The PDK used here is ASAP7 with modified .lib files: the timing, capacitance and power values were changed, while the .lef, .gds and wire RC files are unchanged. All results below are for the modified .lib, and differ from what the original PDK gives.

**src/rtl/tt_um_nibble_adder_checker_nibble_sum_ref.sv**
```systemverilog
// Combinational golden adder: the full 5-bit sum of two nibbles,
// used as the expected value for every returned sum.
module nibble_sum_ref (
    input  logic [3:0] a_i,
    input  logic [3:0] b_i,
    output logic [4:0] sum_o
);

    assign sum_o = {1'b0, a_i} + {1'b0, b_i};

endmodule

```
**config.mk**
```make
export PLATFORM = asap7
export DESIGN_NAME = nibble_sum_ref
export DESIGN_NICKNAME = d
export VERILOG_FILES = /design/src/rtl/tt_um_nibble_adder_checker_nibble_sum_ref.sv
export SDC_FILE = /design/constraint.sdc
export NUM_CORES = 1
export LEC_CHECK = 0
export ABC_AREA = 0
export BUFFER_PORTS_ARGS = -buffer_cell BUFx4_ASAP7_75t_R
export CORE_AREA = 2 2 6.1 6.3
export CORNER = TC
export DETAILED_ROUTE_END_ITERATION = 6
export DIE_AREA = 0 0 8.1 8.3
export PLACE_DENSITY = 0.39
export SKIP_LAST_GASP = 1
export SLEW_MARGIN = 20
export SYNTH_ARGS = -nofsm -noshare
export SYNTH_HDL_FRONTEND = slang
export SYNTH_SLANG_ARGS = --single-unit
export TC_NLDM_LIB_FILES = /design/modified/asap7sc7p5t_AO_RVT_TT_nldm_211120.lib /design/modified/asap7sc7p5t_INVBUF_RVT_TT_nldm_220122.lib /design/modified/asap7sc7p5t_OA_RVT_TT_nldm_211120.lib /design/modified/asap7sc7p5t_SIMPLE_RVT_TT_nldm_211120.lib /design/modified/asap7sc7p5t_SEQ_RVT_TT_nldm_220123.lib
```
**constraint.sdc**
```tcl
# times in ps, capacitances in fF
create_clock -name vclk -period 200
set_clock_uncertainty 10 [all_clocks]
set_input_delay 20 -clock vclk [all_inputs]
set_output_delay 20 -clock vclk [all_outputs]
set_load 1 [all_outputs]
```
**asap7_excerpts/config.mk**
```make
# Some lines of asap7/config.mk
# A value set with ?= is a default, which the design's own settings replace.
export DONT_USE_CELLS          = *x1p*_ASAP7* *xp*_ASAP7*
export DONT_USE_CELLS          += SDF* ICG*
export IO_PLACER_H             ?= M4
export IO_PLACER_V             ?= M5
export PLACE_DENSITY ?= 0.60
export MIN_ROUTING_LAYER       ?= M2
export MIN_CLK_ROUTING_LAYER   ?= M4
export MAX_ROUTING_LAYER       ?= M7
```
**asap7_excerpts/tech.lef**
```lef
# Some lines of asap7/lef/asap7_tech_1x_201209.lef
LAYER M1
  TYPE ROUTING ;
  DIRECTION VERTICAL ;
  PITCH 0.036 ;
  WIDTH 0.018 ;
END M1
LAYER M2
  TYPE ROUTING ;
  DIRECTION HORIZONTAL ;
  WIDTH 0.018 ;
  PITCH 0.045 0.036 ;
END M2
LAYER M3
  TYPE ROUTING ;
  DIRECTION VERTICAL ;
  PITCH 0.036 ;
  WIDTH 0.018 ;
END M3
LAYER M4
  TYPE ROUTING ;
  DIRECTION HORIZONTAL ;
  PITCH 0.048 ;
  WIDTH 0.024 ;
END M4
LAYER M5
  TYPE ROUTING ;
  DIRECTION VERTICAL ;
  PITCH 0.048 ;
  WIDTH 0.024 ;
END M5
LAYER M6
  TYPE ROUTING ;
  DIRECTION HORIZONTAL ;
  PITCH 0.064 ;
  WIDTH 0.032 ;
END M6
LAYER M7
  TYPE ROUTING ;
  DIRECTION VERTICAL ;
  PITCH 0.064 ;
  WIDTH 0.032 ;
  TYPE ROUTING ;
  DIRECTION VERTICAL ;
END M7
# Some lines of asap7/lef/asap7sc7p5t_28_R_1x_220121a.lef
SITE asap7sc7p5t
  CLASS CORE ;
  SIZE 0.054 BY 0.270 ;
END asap7sc7p5t
```
**asap7_excerpts/setRC.tcl**
```tcl
# Some lines of asap7/setRC.tcl
# Resistance in kohm and capacitance in fF, per um of wire. Final timing uses extracted values instead.
set_layer_rc -layer M2 -resistance 4.62311E-02 -capacitance 1.84542E-01
set_layer_rc -layer M3 -resistance 3.63251E-02 -capacitance 1.53955E-01
set_layer_rc -layer M4 -resistance 2.03083E-02 -capacitance 1.89434E-01
set_layer_rc -layer M5 -resistance 1.93005E-02 -capacitance 1.71593E-01
set_layer_rc -layer M6 -resistance 1.18619E-02 -capacitance 1.76146E-01
set_layer_rc -layer M7 -resistance 1.25311E-02 -capacitance 1.47030E-01
set_wire_rc -signal -resistance 3.23151E-02 -capacitance 1.73323E-01
set_wire_rc -clock -resistance 5.13971E-02 -capacitance 1.44549E-01
```
**asap7_excerpts/modified/cells.lib**
```liberty
/* Modified .lib (not the original ASAP7 values) */
/* An excerpt, not the whole library; the values are the modified ones that the flow read. It holds,
   for a selection of cell families, the type with the most total area after synthesis of run 1.
   Some cells of the worst setup path after synthesis of run 1 are included. Delay tables are given
   for some arcs of that path, cut to the rows and columns near its slews and loads. Of an arc's
   conditions, only those that set its delay on the path are kept. Further tables are examples, with
   their first few index points only. Units and nominal conditions, the same in each file, are given
   once. Other cells, attributes and tables are omitted. */
/* /design/modified/asap7sc7p5t_AO_RVT_TT_nldm_211120.lib (modified) */
library (asap7sc7p5t_AO_RVT_TT_nldm_211120) {
  delay_model : table_lookup;
  capacitive_load_unit (1,ff);
  leakage_power_unit : "1pW";
  time_unit : "1ps";
  voltage_unit : "1V";
  nom_voltage : 0.7;
  lu_table_template (delay_template_7x7_x1) {
    variable_1 : input_net_transition;
    variable_2 : total_output_net_capacitance;
  }
  power_lut_template (power_template_7x7_x1) {
    variable_1 : input_transition_time;
    variable_2 : total_output_net_capacitance;
  }
  cell (AO21x1_ASAP7_75t_R) {
    area : 0.08748;
    pin (Y) {
      direction : output;
      function : "(A1 * A2) + (B)";
      timing () {
        related_pin : "A1";
        timing_sense : positive_unate;
        timing_type : combinational;
        cell_fall (delay_template_7x7_x1) {
          index_1 ("10, 20");
          index_2 ("0.72, 1.44");
          values ( \
            "18.6283, 21.305", \
            "21.496, 24.1623" \
          );
        }
      }
    }
    pin (A1) {
      direction : input;
      capacitance : 0.528224;
    }
    pin (A2) {
      direction : input;
      capacitance : 0.541519;
    }
    pin (B) {
      direction : input;
      capacitance : 0.5422;
    }
  }
  cell (AO31x2_ASAP7_75t_R) {
    area : 0.23328;
    leakage_power () {
      value : 169.102;
    }
    pin (Y) {
      direction : output;
      function : "(A1 * A2 * A3) + (B)";
      internal_power () {
        related_pin : "B";
        when : "(!A1 * !A2 * !A3)";
        rise_power (power_template_7x7_x1) {
          index_1 ("5, 10, 20");
          index_2 ("1.44, 2.88, 5.76");
          values ( \
            "0.0772249, 0.0817625, 0.0859124", \
            "0.0724081, 0.0766633, 0.0815108", \
            "0.0670772, 0.0699349, 0.0740237" \
          );
        }
      }
    }
    pin (A1) {
      direction : input;
      capacitance : 1.05218;
    }
    pin (A2) {
      direction : input;
      capacitance : 0.979393;
    }
    pin (A3) {
      direction : input;
      capacitance : 0.969618;
    }
    pin (B) {
      direction : input;
      capacitance : 0.866186;
    }
  }
}
/* /design/modified/asap7sc7p5t_INVBUF_RVT_TT_nldm_220122.lib (modified) */
library (asap7sc7p5t_INVBUF_RVT_TT_nldm_211120) {
  lu_table_template (delay_template_7x7_x1) {
    variable_1 : input_net_transition;
    variable_2 : total_output_net_capacitance;
  }
  cell (INVx1_ASAP7_75t_R) {
    area : 0.04374;
    leakage_power () {
      value : 25.5794;
    }
    pin (Y) {
      direction : output;
      function : "!A";
      timing () {
        related_pin : "A";
        timing_sense : negative_unate;
        timing_type : combinational;
        cell_fall (delay_template_7x7_x1) {
          index_1 ("10, 20, 40");
          index_2 ("0.72, 1.44");
          values ( \
            "5.24485, 6.90853", \
            "6.87215, 9.09452", \
            "9.02292, 12.1194" \
          );
        }
      }
    }
    pin (A) {
      direction : input;
      capacitance : 0.68812;
    }
  }
}
/* /design/modified/asap7sc7p5t_SIMPLE_RVT_TT_nldm_211120.lib (modified) */
library (asap7sc7p5t_SIMPLE_RVT_TT_nldm_211120) {
  lu_table_template (delay_template_7x7_x1) {
    variable_1 : input_net_transition;
    variable_2 : total_output_net_capacitance;
  }
  power_lut_template (power_template_7x7_x1) {
    variable_1 : input_transition_time;
    variable_2 : total_output_net_capacitance;
  }
  cell (AND2x2_ASAP7_75t_R) {
    area : 0.08748;
    pin (Y) {
      direction : output;
      function : "(A * B)";
      timing () {
        related_pin : "A";
        timing_sense : positive_unate;
        timing_type : combinational;
        cell_fall (delay_template_7x7_x1) {
          index_1 ("5, 10, 20");
          index_2 ("1.44, 2.88");
          values ( \
            "16.7932, 19.4241", \
            "18.249, 20.9611", \
            "21.3525, 23.9665" \
          );
        }
      }
    }
    pin (A) {
      direction : input;
      capacitance : 0.531659;
    }
    pin (B) {
      direction : input;
      capacitance : 0.578954;
    }
  }
  cell (AND2x4_ASAP7_75t_R) {
    area : 0.1458;
    leakage_power () {
      value : 281.599;
    }
    pin (Y) {
      direction : output;
      function : "(A * B)";
    }
    pin (A) {
      direction : input;
      capacitance : 1.1251;
    }
    pin (B) {
      direction : input;
      capacitance : 1.08506;
    }
  }
  cell (FAx1_ASAP7_75t_R) {
    area : 0.20412;
    leakage_power () {
      value : 99.7288;
    }
    pin (CON) {
      direction : output;
      function : "(!A * !B) + (!A * !CI) + (!B * !CI)";
      timing () {
        related_pin : "CI";
        timing_sense : negative_unate;
        timing_type : combinational;
        when : "(!A * B)";
        cell_rise (delay_template_7x7_x1) {
          index_1 ("5, 10");
          index_2 ("0.72, 1.44, 2.88");
          values ( \
            "14.0822, 18.5127, 27.1927", \
            "15.2549, 19.667, 28.3542" \
          );
        }
      }
      internal_power () {
        related_pin : "CI";
        when : "(!A * B)";
        rise_power (power_template_7x7_x1) {
          index_1 ("5, 10");
          index_2 ("0.72, 1.44, 2.88");
          values ( \
            "0.134822, 0.135345, 0.135841", \
            "0.133868, 0.134329, 0.134939" \
          );
        }
      }
    }
    pin (SN) {
      direction : output;
      function : "(A * B * !CI) + (A * !B * CI) + (!A * B * CI) + (!A * !B * !CI)";
    }
    pin (A) {
      direction : input;
      capacitance : 2.17408;
    }
    pin (B) {
      direction : input;
      capacitance : 2.37608;
    }
    pin (CI) {
      direction : input;
      capacitance : 1.77841;
    }
  }
  cell (OR2x2_ASAP7_75t_R) {
    area : 0.08748;
    leakage_power () {
      value : 141.175;
    }
    pin (Y) {
      direction : output;
      function : "(A) + (B)";
      timing () {
        related_pin : "A";
        timing_sense : positive_unate;
        timing_type : combinational;
        cell_rise (delay_template_7x7_x1) {
          index_1 ("5, 10");
          index_2 ("1.44, 2.88, 5.76");
          values ( \
            "10.4665, 12.3749, 15.789", \
            "11.4644, 13.3819, 16.7975" \
          );
        }
      }
    }
    pin (A) {
      direction : input;
      capacitance : 0.623262;
    }
    pin (B) {
      direction : input;
      capacitance : 0.64054;
    }
  }
  cell (XNOR2x2_ASAP7_75t_R) {
    area : 0.16038;
    leakage_power () {
      value : 134.826;
    }
    pin (Y) {
      direction : output;
      function : "(A * B) + (!A * !B)";
      timing () {
        related_pin : "A";
        timing_sense : positive_unate;
        timing_type : combinational;
        when : "B";
        cell_rise (delay_template_7x7_x1) {
          index_1 ("5, 10");
          index_2 ("1.44, 2.88, 5.76");
          values ( \
            "17.4284, 20.3697, 25.4208", \
            "18.3473, 21.2882, 26.3404" \
          );
        }
      }
      internal_power () {
        related_pin : "B";
        when : "!A";
        rise_power (power_template_7x7_x1) {
          index_1 ("5, 10, 20");
          index_2 ("1.44, 2.88, 5.76");
          values ( \
            "0.406444, 0.412949, 0.419342", \
            "0.403158, 0.409393, 0.415552", \
            "0.398319, 0.404554, 0.411063" \
          );
        }
      }
    }
    pin (A) {
      direction : input;
      capacitance : 0.84621;
    }
    pin (B) {
      direction : input;
      capacitance : 0.818103;
    }
  }
}
```
# results with the modified .lib
* The excerpt's cells in the synthesized netlist of run 1
Cells by type:
- XNOR2x2 | count 3, area 0.481 um2
- AO31x2 | count 2, area 0.467 um2
- FAx1 | count 1, area 0.204 um2
- AO21x1 | count 2, area 0.175 um2
- AND2x4 | count 1, area 0.146 um2
- AND2x2 | count 1, area 0.087 um2
- INVx1 | count 2, area 0.087 um2
- OR2x2 | count 1, area 0.087 um2
- types not in the excerpt (3) | count 3, area 0.467 um2
- all cells | count 16, area 2.202 um2

* Cell delays on the worst setup path before layout of run 1
OpenSTA, ideal clock, no wires.
Launch: path type input-to-output, arrival at the input port 20.0 ps
Arcs:
- AND2x2 | pins A to Y, edges fall to fall, input slew 0.0 ps, fanout 1, load capacitance 1.78 fF, cell delay 15.9 ps, output arrival 35.9 ps
- FAx1 | pins CI to CON, edges fall to rise, input slew 9.3 ps, fanout 1, load capacitance 0.69 fF, cell delay 14.9 ps, output arrival 50.8 ps
- INVx1 | pins A to Y, edges rise to fall, input slew 25.7 ps, fanout 2, load capacitance 1.37 fF, cell delay 9.7 ps, output arrival 60.5 ps
- AO21x1 | pins A1 to Y, edges fall to fall, input slew 10.5 ps, fanout 1, load capacitance 1.14 fF, cell delay 20.3 ps, output arrival 80.9 ps
- MAJx2 | pins C to Y, edges fall to fall, input slew 11.1 ps, fanout 1, load capacitance 1.00 fF, cell delay 21.2 ps, output arrival 102.1 ps
End of the path: arrival 102.1 ps, required time 170.0 ps, slack 67.9 ps

# results with the modified .lib
==> key figures, run 1 <==
Detailed routing
  • WL M3: 23 um
  • ANT nets after route: 0
  • Wire length on M4: 14 um
  • Total iterations of the first detailed-routing run: 1
  • DRC: 0
  • 1st-iter DRT viols: 0
  • Final WL: 61 um
  • Via count: 181
  • M2 WL: 21 um
  • Routed wire length per instance: 1.03 um
  • Vias/cell: 3.07

Cells and area
  • Layout cell share with drive strength beyond 1: 79.3%
  • Utilization after layout: 27.2%
  • Seq_cells: 0
  • Antenna diodes: 0
  • Layout Cells excl Fill: 59
  • Area added between synthesis and finish: 100%
  • Register area: 0 sq um
  • CLK BUF: 0
  • Nets: 40

Synth
  • Area fraction in compound gates after synthesis: 29.1%
  • Simple-gate area share of the yosys netlist: 14.6%
  • XOR/XNOR Fraction of Synth Area: 37.1%
  • Synth Cell Area: 2.20 sq um
  • Mapped Avg Cell Area: 0.138 sq um
  • Synth top area share: 21.9%
  • Largest family of logic cells by synthesized area: XOR/XNOR gates
  • Register area share after synthesis: 0%
  • Top cells by count, synth: XNOR2x2 (3), AO21x1 (2), AO31x2 (2), INVx1 (2)
  • Synth cell types: 11
  • Ranking of synthesized cells by area: XNOR2x2 (22%), AO31x2 (21%), FAx1 (9.3%), AO21x1 (7.9%), XNOR2x1 (7.9%)
  • Area leader, netlist: XNOR2x2
  • Post-synthesis adder-cell area fraction: 15.2%
  • Ys Warns: 1
  • Mapped Cells: 16
  • Most frequent cell after synthesis: XNOR2x2
  • Syn Nets: 25

Setup path
  • Buffers and inverters on the worst path: 3
  • CP max stage delay: 21 ps
  • Top Family by Delay on Critical Path: buffers and inverters
  • Slowest CP cell: AO21x1
  • Most common cell on crit path: BUFx4
  • CP Launch Type: input port
  • Crit path DAT: 137 ps
  • Worst EP required: 170 ps
  • Crit path cell chain: BUFx4, AND2x2, FAx1, INVx1, AO21x1, MAJx2, BUFx4
  • CP Class: in2out
  • CP max FO: 4
  • Crit end category: primary output

STA
  • Final setup TNS: 0 ps
  • Final cycle utilization of the critical path: 83.7%
  • RSZ-0062 raised after global routing: no
  • Peak Freq: 5.97 GHz
  • Final Hold Vio Count: 0
  • Final Setup Violations: 0
  • Tightest Pin Transition: 27.7 ps
  • Worst rel slew slack: 91.3%
  • Fin crit period: 167 ps
  • Pins Over Slew Limit: 0

Global routing
  • Largest net degree at the start of global routing: 5
  • Number of global-route vias before repair: 212
  • GRT Util Overall: 1.15%
  • Gr ovfl total: 0
  • First-pass GRT wire length: 104 um

Floorplanning
  • Initial core utilization: 13.6%
  • I/O pin count: 13
  • Die X: 8.10 um
  • Die area: 67.2 sq um
  • Die Height: 8.30 um
  • Std-Cell Rows: 15
  • Core area: 16.2 sq um

Power
  • Pwr/cell area: 5210 nW/um^2
  • Net Sw Power: 0.00899 mW
  • Share of power burned in registers: 0%
  • Clock Power Share: 0%
  • Combinational Power Share: 100.0%
  • Sw Share: 39.2%
  • Power Internal: 0.0140 mW
  • Leak: 1.81 nW
  • VDD IR-drop max: 0.000720 V

Placement
  • Placed insts: 59
  • PortBufs: 13
  • RD Place Congestion: 0.491

Hold path
  • Hold crit path type: in2out

Outcome
  • Status: complete, no violations

Clocking
  • Post-CTS sizing: 0
  • Hold_buf cts: 0
  • Post-CTS Setup Bufs: 0

Job
  • Max-Cap Viols: 0
-- tightest hold or removal path, cell delays in order --
cell and delay [ps]:
BUFx4 13, MAJx2 15, BUFx4 14
-- power groups by stage --
stage	clock, mW	sequential, mW	combinational (mW)
floorplan	0	0	0.0108
global placement	0	0	0.0232
detailed placement	0	0	0.0234
CTS	0	0	0.0235
global route	0	0	0.0244
finish	0	0	0.0229
-- metal layers --
metal  up-vias  part of all wire [%]  track usage, %
M1          75                     -               -
M2          84                    34            1.86
M3          17                    38            2.23
M4           5                    23            1.44
M5           0                   3.3           0.124
M6           0                     0               0
M7           -                     0               0
-- final timing paths --
path / startpoint / to / slack, ps / cells after the start
max: a_i[0] / sum_o[4] / 33 / 7
min: a_i[3] / sum_o[4] / 71 / 3
-- area by class of cell --
type | count | area [sq um]
timing repair buffer | 13 | 1.33
tap | 30 | 0.875
inverter | 2 | 0.0875
multi-input combinational | 14 | 2.11
fill | 84 | 11.8
-- cell families after synthesis --
logic type,after synthesis
compound gates,4
xor+xnor,5
fa+ha+maj,2
buf+inv,2
simple gates,3
-- through the flow --
step / setup WS [ps] / power [mW] / instance area, sq um / hold slack, ps
finish: 32.6 / 0.0229 / 4.40 / 71.4
global route: 27.6 / 0.0244 / 4.40 / 72.2
CTS: 31.9 / 0.0235 / 4.40 / 71.6
detailed placement: 32.1 / 0.0234 / 4.40 / 71.6
global placement: 31.7 / 0.0232 / 4.40 / 71.3
floorplan: 67.9 / 0.0108 / 2.20 / 44.1
-- cell usage in the layout (no fill, tap or decap), drive strengths merged --
cell   instances
FA             1
XOR2           1
MAJ            1
OR2            1
AND2           2
BUF           13
AO21           2
XNOR2          4
INV            2
AO31           2
Note: power is estimated with default switching activity, not from simulation.
==> run 2, diff against run 1 <==
--- a/config.mk
+++ b/config.mk
@@ -5,13 +5,13 @@
 export SDC_FILE = /design/constraint.sdc
 export NUM_CORES = 1
 export LEC_CHECK = 0
-export ABC_AREA = 0
+export ABC_AREA = 1
 export BUFFER_PORTS_ARGS = -buffer_cell BUFx4_ASAP7_75t_R
 export CORE_AREA = 2 2 6.1 6.3
 export CORNER = TC
 export DETAILED_ROUTE_END_ITERATION = 6
 export DIE_AREA = 0 0 8.1 8.3
-export PLACE_DENSITY = 0.39
+export PLACE_DENSITY = 0.4
 export SKIP_LAST_GASP = 1
 export SLEW_MARGIN = 20
 export SYNTH_ARGS = -nofsm -noshare
==> constraint.sdc (replaced) <==
# times in ps, capacitances in fF
create_clock -name vclk -period 140
set_clock_uncertainty 10 [all_clocks]
set_input_delay 14 -clock vclk [all_inputs]
set_output_delay 14 -clock vclk [all_outputs]
set_load 1 [all_outputs]
# results with the modified .lib
==> run 2 against run 1 <==
Global-route usage increased by 0.052 points. Sequential share of layout area unchanged. Critical path depth decreased by 1. Synthesized cell count increased by 25%. Wire length increased by 4.9%. Hold slack got worse by 9.9 ps. First-iteration DRC count unchanged. Critical endpoint is now sum_o[2]. Design area increased by 5.0%. Via count increased by 12%. Combinational power increased by 57%. Cell count increased by 8.5%. Die area unchanged.
==> key figures, run 2 <==
Detailed routing
  • Vias/cell: 3.16
  • Routed wire length per instance: 1.00 um
  • Total iterations of the first detailed-routing run: 1
  • 1st-iter DRT viols: 0
  • Final WL: 64 um
  • DRC: 0
  • ANT nets after route: 0
  • Via count: 202

Global routing
  • GRT Util Overall: 1.20%
  • Number of global-route vias before repair: 214
  • Gr ovfl total: 0
  • First-pass GRT wire length: 107 um
  • Largest net degree at the start of global routing: 4

Placement
  • DP Area: 4.62 sq um
  • RD Place Congestion: 0.484
  • HPWL Detailed: 65.9 um
  • PortBufs: 13

Setup path
  • CP Class: in2out
  • Crit end category: primary output
  • CP Launch Type: input port
  • Setup crit end: sum_o[2]
  • Crit path DAT: 109 ps
  • Worst EP required: 116 ps
  • CP max FO: 2
  • Worst Setup SP: a_i[0]

Cells and area
  • Seq_cells: 0
  • Antenna diodes: 0
  • Layout cell share with drive strength beyond 1: 55.9%
  • Design area: 4.62 sq um
  • Nets: 45
  • CLK BUF: 0
  • Utilization after layout: 28.6%
  • Area added between synthesis and finish: 98.1%
  • Most frequent cells in the layout: BUFx4 (13), INVx1 (5), NAND2x1 (3)
  • FILL cells: 81
  • Most common cell after layout, fill and taps aside: BUFx4
  • Register area: 0 sq um

Synth
  • Area leader, netlist: XOR2x1
  • Mapped Avg Cell Area: 0.117 sq um
  • Ranking of synthesized cells by area: XOR2x1 (15%), XOR2x2 (14%), NAND2x2 (13%), NAND2x1 (11%), OAI21x1 (10%)
  • Syn Nets: 29
  • Synth top area share: 15.0%
  • Top cells by count, synth: INVx1 (5), NAND2x1 (3)
  • Most frequent cell after synthesis: INVx1
  • Ys Warns: 1
  • Register area share after synthesis: 0%
  • Synth cell types: 10
  • Synth Cell Area: 2.33 sq um
  • Mapped Cells: 20

STA
  • Final Setup Violations: 0
  • Peak Freq: 7.54 GHz
  • Worst rel slew slack: 87.0%
  • Tightest Pin Transition: 41.6 ps
  • Final cycle utilization of the critical path: 94.7%
  • Fin crit period: 133 ps
  • Final Hold Vio Count: 0
  • Pins Over Slew Limit: 0
  • RSZ-0062 raised after global routing: no
  • Final setup TNS: 0 ps

Floorplanning
  • Die X: 8.10 um
  • Core area: 16.2 sq um
  • Std-Cell Rows: 15
  • Die Height: 8.30 um
  • Initial core utilization: 14.4%
  • I/O pin count: 13
  • Die area: 67.2 sq um

Clocking
  • Hold_buf cts: 0
  • Post-CTS sizing: 0
  • Post-CTS Setup Bufs: 0

Power
  • Pwr/cell area: 7760 nW/um^2
  • VDD IR-drop max: 0.00130 V
  • Leak: 1.63 nW

Hold path
  • Hold Path Depth: 4
  • Hold crit path type: in2out

Outcome
  • Status: complete, no violations

Job
  • Max-Cap Viols: 0
## run 2: worst min path at each step
stage,endpoint,start,slack [ps]
after CTS,sum_o[1],a_i[1],62
after detailed placement,sum_o[1],a_i[1],62
final,sum_o[1],b_i[1],61
after floorplan,sum_o[1],a_i[1],32
after global routing,sum_o[1],b_i[1],63
after global placement,sum_o[0],a_i[0],61
## run 2: cell type report
type               instances  area (sq um)  share of cell area [%]
inverters                  5         0.219                    4.73
multi-input cells         15          2.11                    45.7
well taps                 30         0.875                    18.9
repair buffers            14          1.41                    30.6
## run 2: logic make-up (layout without fill, tap and decap cells)
logic type      after synthesis  after routing  share of synthesized area (%)
xor+xnor                      5              5                           36.2
buf+inv                       5             19                           9.38
compound gates                3              3                           16.2
fa+ha+maj                     2              2                           14.4
simple gates                  5              5                           23.8
## run 2: power by group
part           switching (mW)  leakage, nW  internal (mW)
sequential                  0            0              0
clock                       0            0              0
combinational          0.0165         1.63         0.0194
total                  0.0165         1.63         0.0194
## run 2: worst max-delay path, stage by stage
cell and delay (ps):
BUFx4 15, NAND2x2 9, INVx1 8, FAx1 24, XNOR2x1 22, BUFx4 15
## run 2: metal layers
| layer | wire length (um) | vias up | GRT usage, % | share of wire, % |
|---|---|---|---|---|
| M1 | - | 84 | - | - |
| M3 | 19 | 15 | 1.90 | 30 |
| M2 | 32 | 103 | 2.79 | 50 |
| M6 | 0 | 0 | 0 | 0 |
| M5 | 0 | 0 | 0 | 0 |
| M7 | 0 | - | 0 | 0 |
| M4 | 12 | 0 | 1.20 | 19 |
## run 2: metrics by stage
step	std cells	power, mW	setup WS [ps]	hold slack [ps]
global route	64	0.0382	2.20	62.7
floorplan	20	0.0165	38.9	32.2
global placement	64	0.0367	6.70	61.4
CTS	64	0.0370	5.70	62.0
detailed placement	64	0.0369	5.88	61.5
finish	64	0.0359	7.43	61.4
==> run 3, diff against run 2 <==
--- a/config.mk
+++ b/config.mk
@@ -11,7 +11,7 @@
 export CORNER = TC
 export DETAILED_ROUTE_END_ITERATION = 6
 export DIE_AREA = 0 0 8.1 8.3
-export PLACE_DENSITY = 0.4
+export PLACE_DENSITY = 0.39
 export SKIP_LAST_GASP = 1
 export SLEW_MARGIN = 20
 export SYNTH_ARGS = -nofsm -noshare
==> constraint.sdc (replaced) <==
# times in ps, capacitances in fF
create_clock -name vclk -period 170
set_clock_uncertainty 10 [all_clocks]
set_input_delay 17 -clock vclk [all_inputs]
set_output_delay 17 -clock vclk [all_outputs]
set_load 1 [all_outputs]
# results with the modified .lib
==> run 3 against run 2 <==
First-iteration DRC count rose by 1. Setup slack better by 19 ps. Non-clock buffer count decreased by 1. Utilization decreased by 0.54 points. Sequential cell count unchanged. Wire length fell by 4.7%. Global-route usage about the same. Critical path depth unchanged. Via count fell by 4.5%. Cell count decreased by 1.6%. Sequential share of layout area did not move. Die area is the same. Highest routed layer is now M5.
==> key figures, run 3 (synthesis gave the netlist of run 2 again) <==
Floorplanning
  • I/O pin count: 13
  • Die area: 67.2 sq um
  • Die X: 8.10 um
  • Initial core utilization: 14.4%
  • Die Height: 8.30 um
  • Std-Cell Rows: 15
  • Core area: 16.2 sq um

Clocking
  • Post-CTS sizing: 0
  • Post-CTS Setup Bufs: 0
  • Hold_buf cts: 0

Cells and area
  • Layout cell share with drive strength beyond 1: 54.5%
  • Most common cell after layout, fill and taps aside: BUFx4
  • Area added between synthesis and finish: 94.4%
  • Layout Cells excl Fill: 63
  • Most frequent cells in the layout: BUFx4 (13), INVx1 (5), NAND2x1 (3)
  • Nets: 44
  • Antenna diodes: 0
  • Seq_cells: 0
  • CLK BUF: 0
  • Register area: 0 sq um
  • FILL cells: 80
  • Utilization after layout: 28.0%

Power
  • Share of power burned in registers: 0%
  • Net Sw Power: 0.0134 mW
  • Leak: 1.58 nW
  • Power Internal: 0.0155 mW
  • VDD IR-drop max: 0.000941 V
  • Pwr/cell area: 6380 nW/um^2
  • Combinational Power Share: 100.0%
  • Sw Share: 46.5%
  • Clock Power Share: 0%

Outcome
  • Status: complete, no violations

Placement
  • HPWL Detailed: 61.7 um
  • RD Place Congestion: 0.469
  • Placed insts: 63
  • PortBufs: 13

Global routing
  • GR Util M2: 2.68%
  • Global Route M3 Usage: 1.81%
  • First-pass GRT wire length: 106 um
  • GRT Max-Usage Layer: M2
  • Number of global-route vias before repair: 207
  • Largest net degree at the start of global routing: 4
  • GRT Util Overall: 1.19%
  • GR Layer Usage M4: 1.26%
  • Gr ovfl total: 0

Detailed routing
  • 1st-iter DRT viols: 1
  • DRC: 0
  • Total iterations of the first detailed-routing run: 2
  • Vias/cell: 3.06
  • Final WL: 61 um
  • ANT nets after route: 0
  • Routed wire length per instance: 0.968 um
  • Via count: 193

Setup path
  • Worst EP required: 143 ps
  • Setup crit end: sum_o[2]
  • Crit path DAT: 117 ps
  • CP Class: in2out
  • Crit end category: primary output
  • Worst Setup SP: a_i[0]
  • CP Launch Type: input port
  • CP max FO: 2

STA
  • Final Hold Vio Count: 0
  • Final setup TNS: 0 ps
  • Final cycle utilization of the critical path: 84.6%
  • Pins Over Slew Limit: 0
  • Worst rel slew slack: 84.6%
  • Peak Freq: 6.95 GHz
  • RSZ-0062 raised after global routing: no
  • Fin crit period: 144 ps
  • Tightest Pin Transition: 49.4 ps
  • Final Setup Violations: 0

Job
  • Max-Cap Viols: 0

Hold path
  • Hold crit path type: in2out
run 3: changes by cell type in the layout (fill, tap and decap cells not counted):
cell / before / now
BUFx3: 1 / 0
run 3: area by class of cell:
class	instances	area (sq um)	area share, %
Inverter	5	0.219	4.82
Timing Repair Buffer	13	1.33	29.3
Tap cell	30	0.875	19.3
Multi-Input combinational cell	15	2.11	46.6
run 3: power groups by stage:
stage                     logic, mW  clock network, mW  registers (mW)
after floorplan              0.0136                  0               0
after global placement       0.0295                  0               0
after detailed placement     0.0297                  0               0
after CTS                    0.0298                  0               0
after global routing         0.0310                  0               0
final                        0.0289                  0               0
run 3: how the worst min path moves through the flow:
stage	startpoint	to	slack, ps	depth (start not counted)
after global routing	a_i[0]	sum_o[0]	68	3
after CTS	a_i[0]	sum_o[0]	67	3
after detailed placement	a_i[0]	sum_o[0]	67	3
after global placement	a_i[0]	sum_o[0]	67	3
after floorplan	a_i[1]	sum_o[1]	38	2
final	a_i[0]	sum_o[0]	67	3
run 3: critical path, cell delays in order:
cell and delay (ps):
BUFx4 15, NAND2x2 9, INVx1 8, FAx1 27, XNOR2x1 24, BUFx4 16
run 3: through the flow:
step	power (mW)	instance area [sq um]	setup slack, ps	hold slack, ps
after detailed placement	0.0297	4.53	24.1	67.4
after global routing	0.0310	4.53	19.9	68.1
after global placement	0.0295	4.53	27.2	67.4
final	0.0289	4.53	26.2	67.3
after CTS	0.0298	4.53	23.9	67.4
after floorplan	0.0136	2.33	62.9	38.2
run 3: metal layers:
metal | vias up | part of all wire (%) | wire [um]
M3 | 17 | 33 | 20
M7 | - | 0 | 0
M5 | 0 | 1.6 | 1
M6 | 0 | 0 | 0
M2 | 94 | 43 | 26
M1 | 80 | - | -
M4 | 2 | 21 | 13
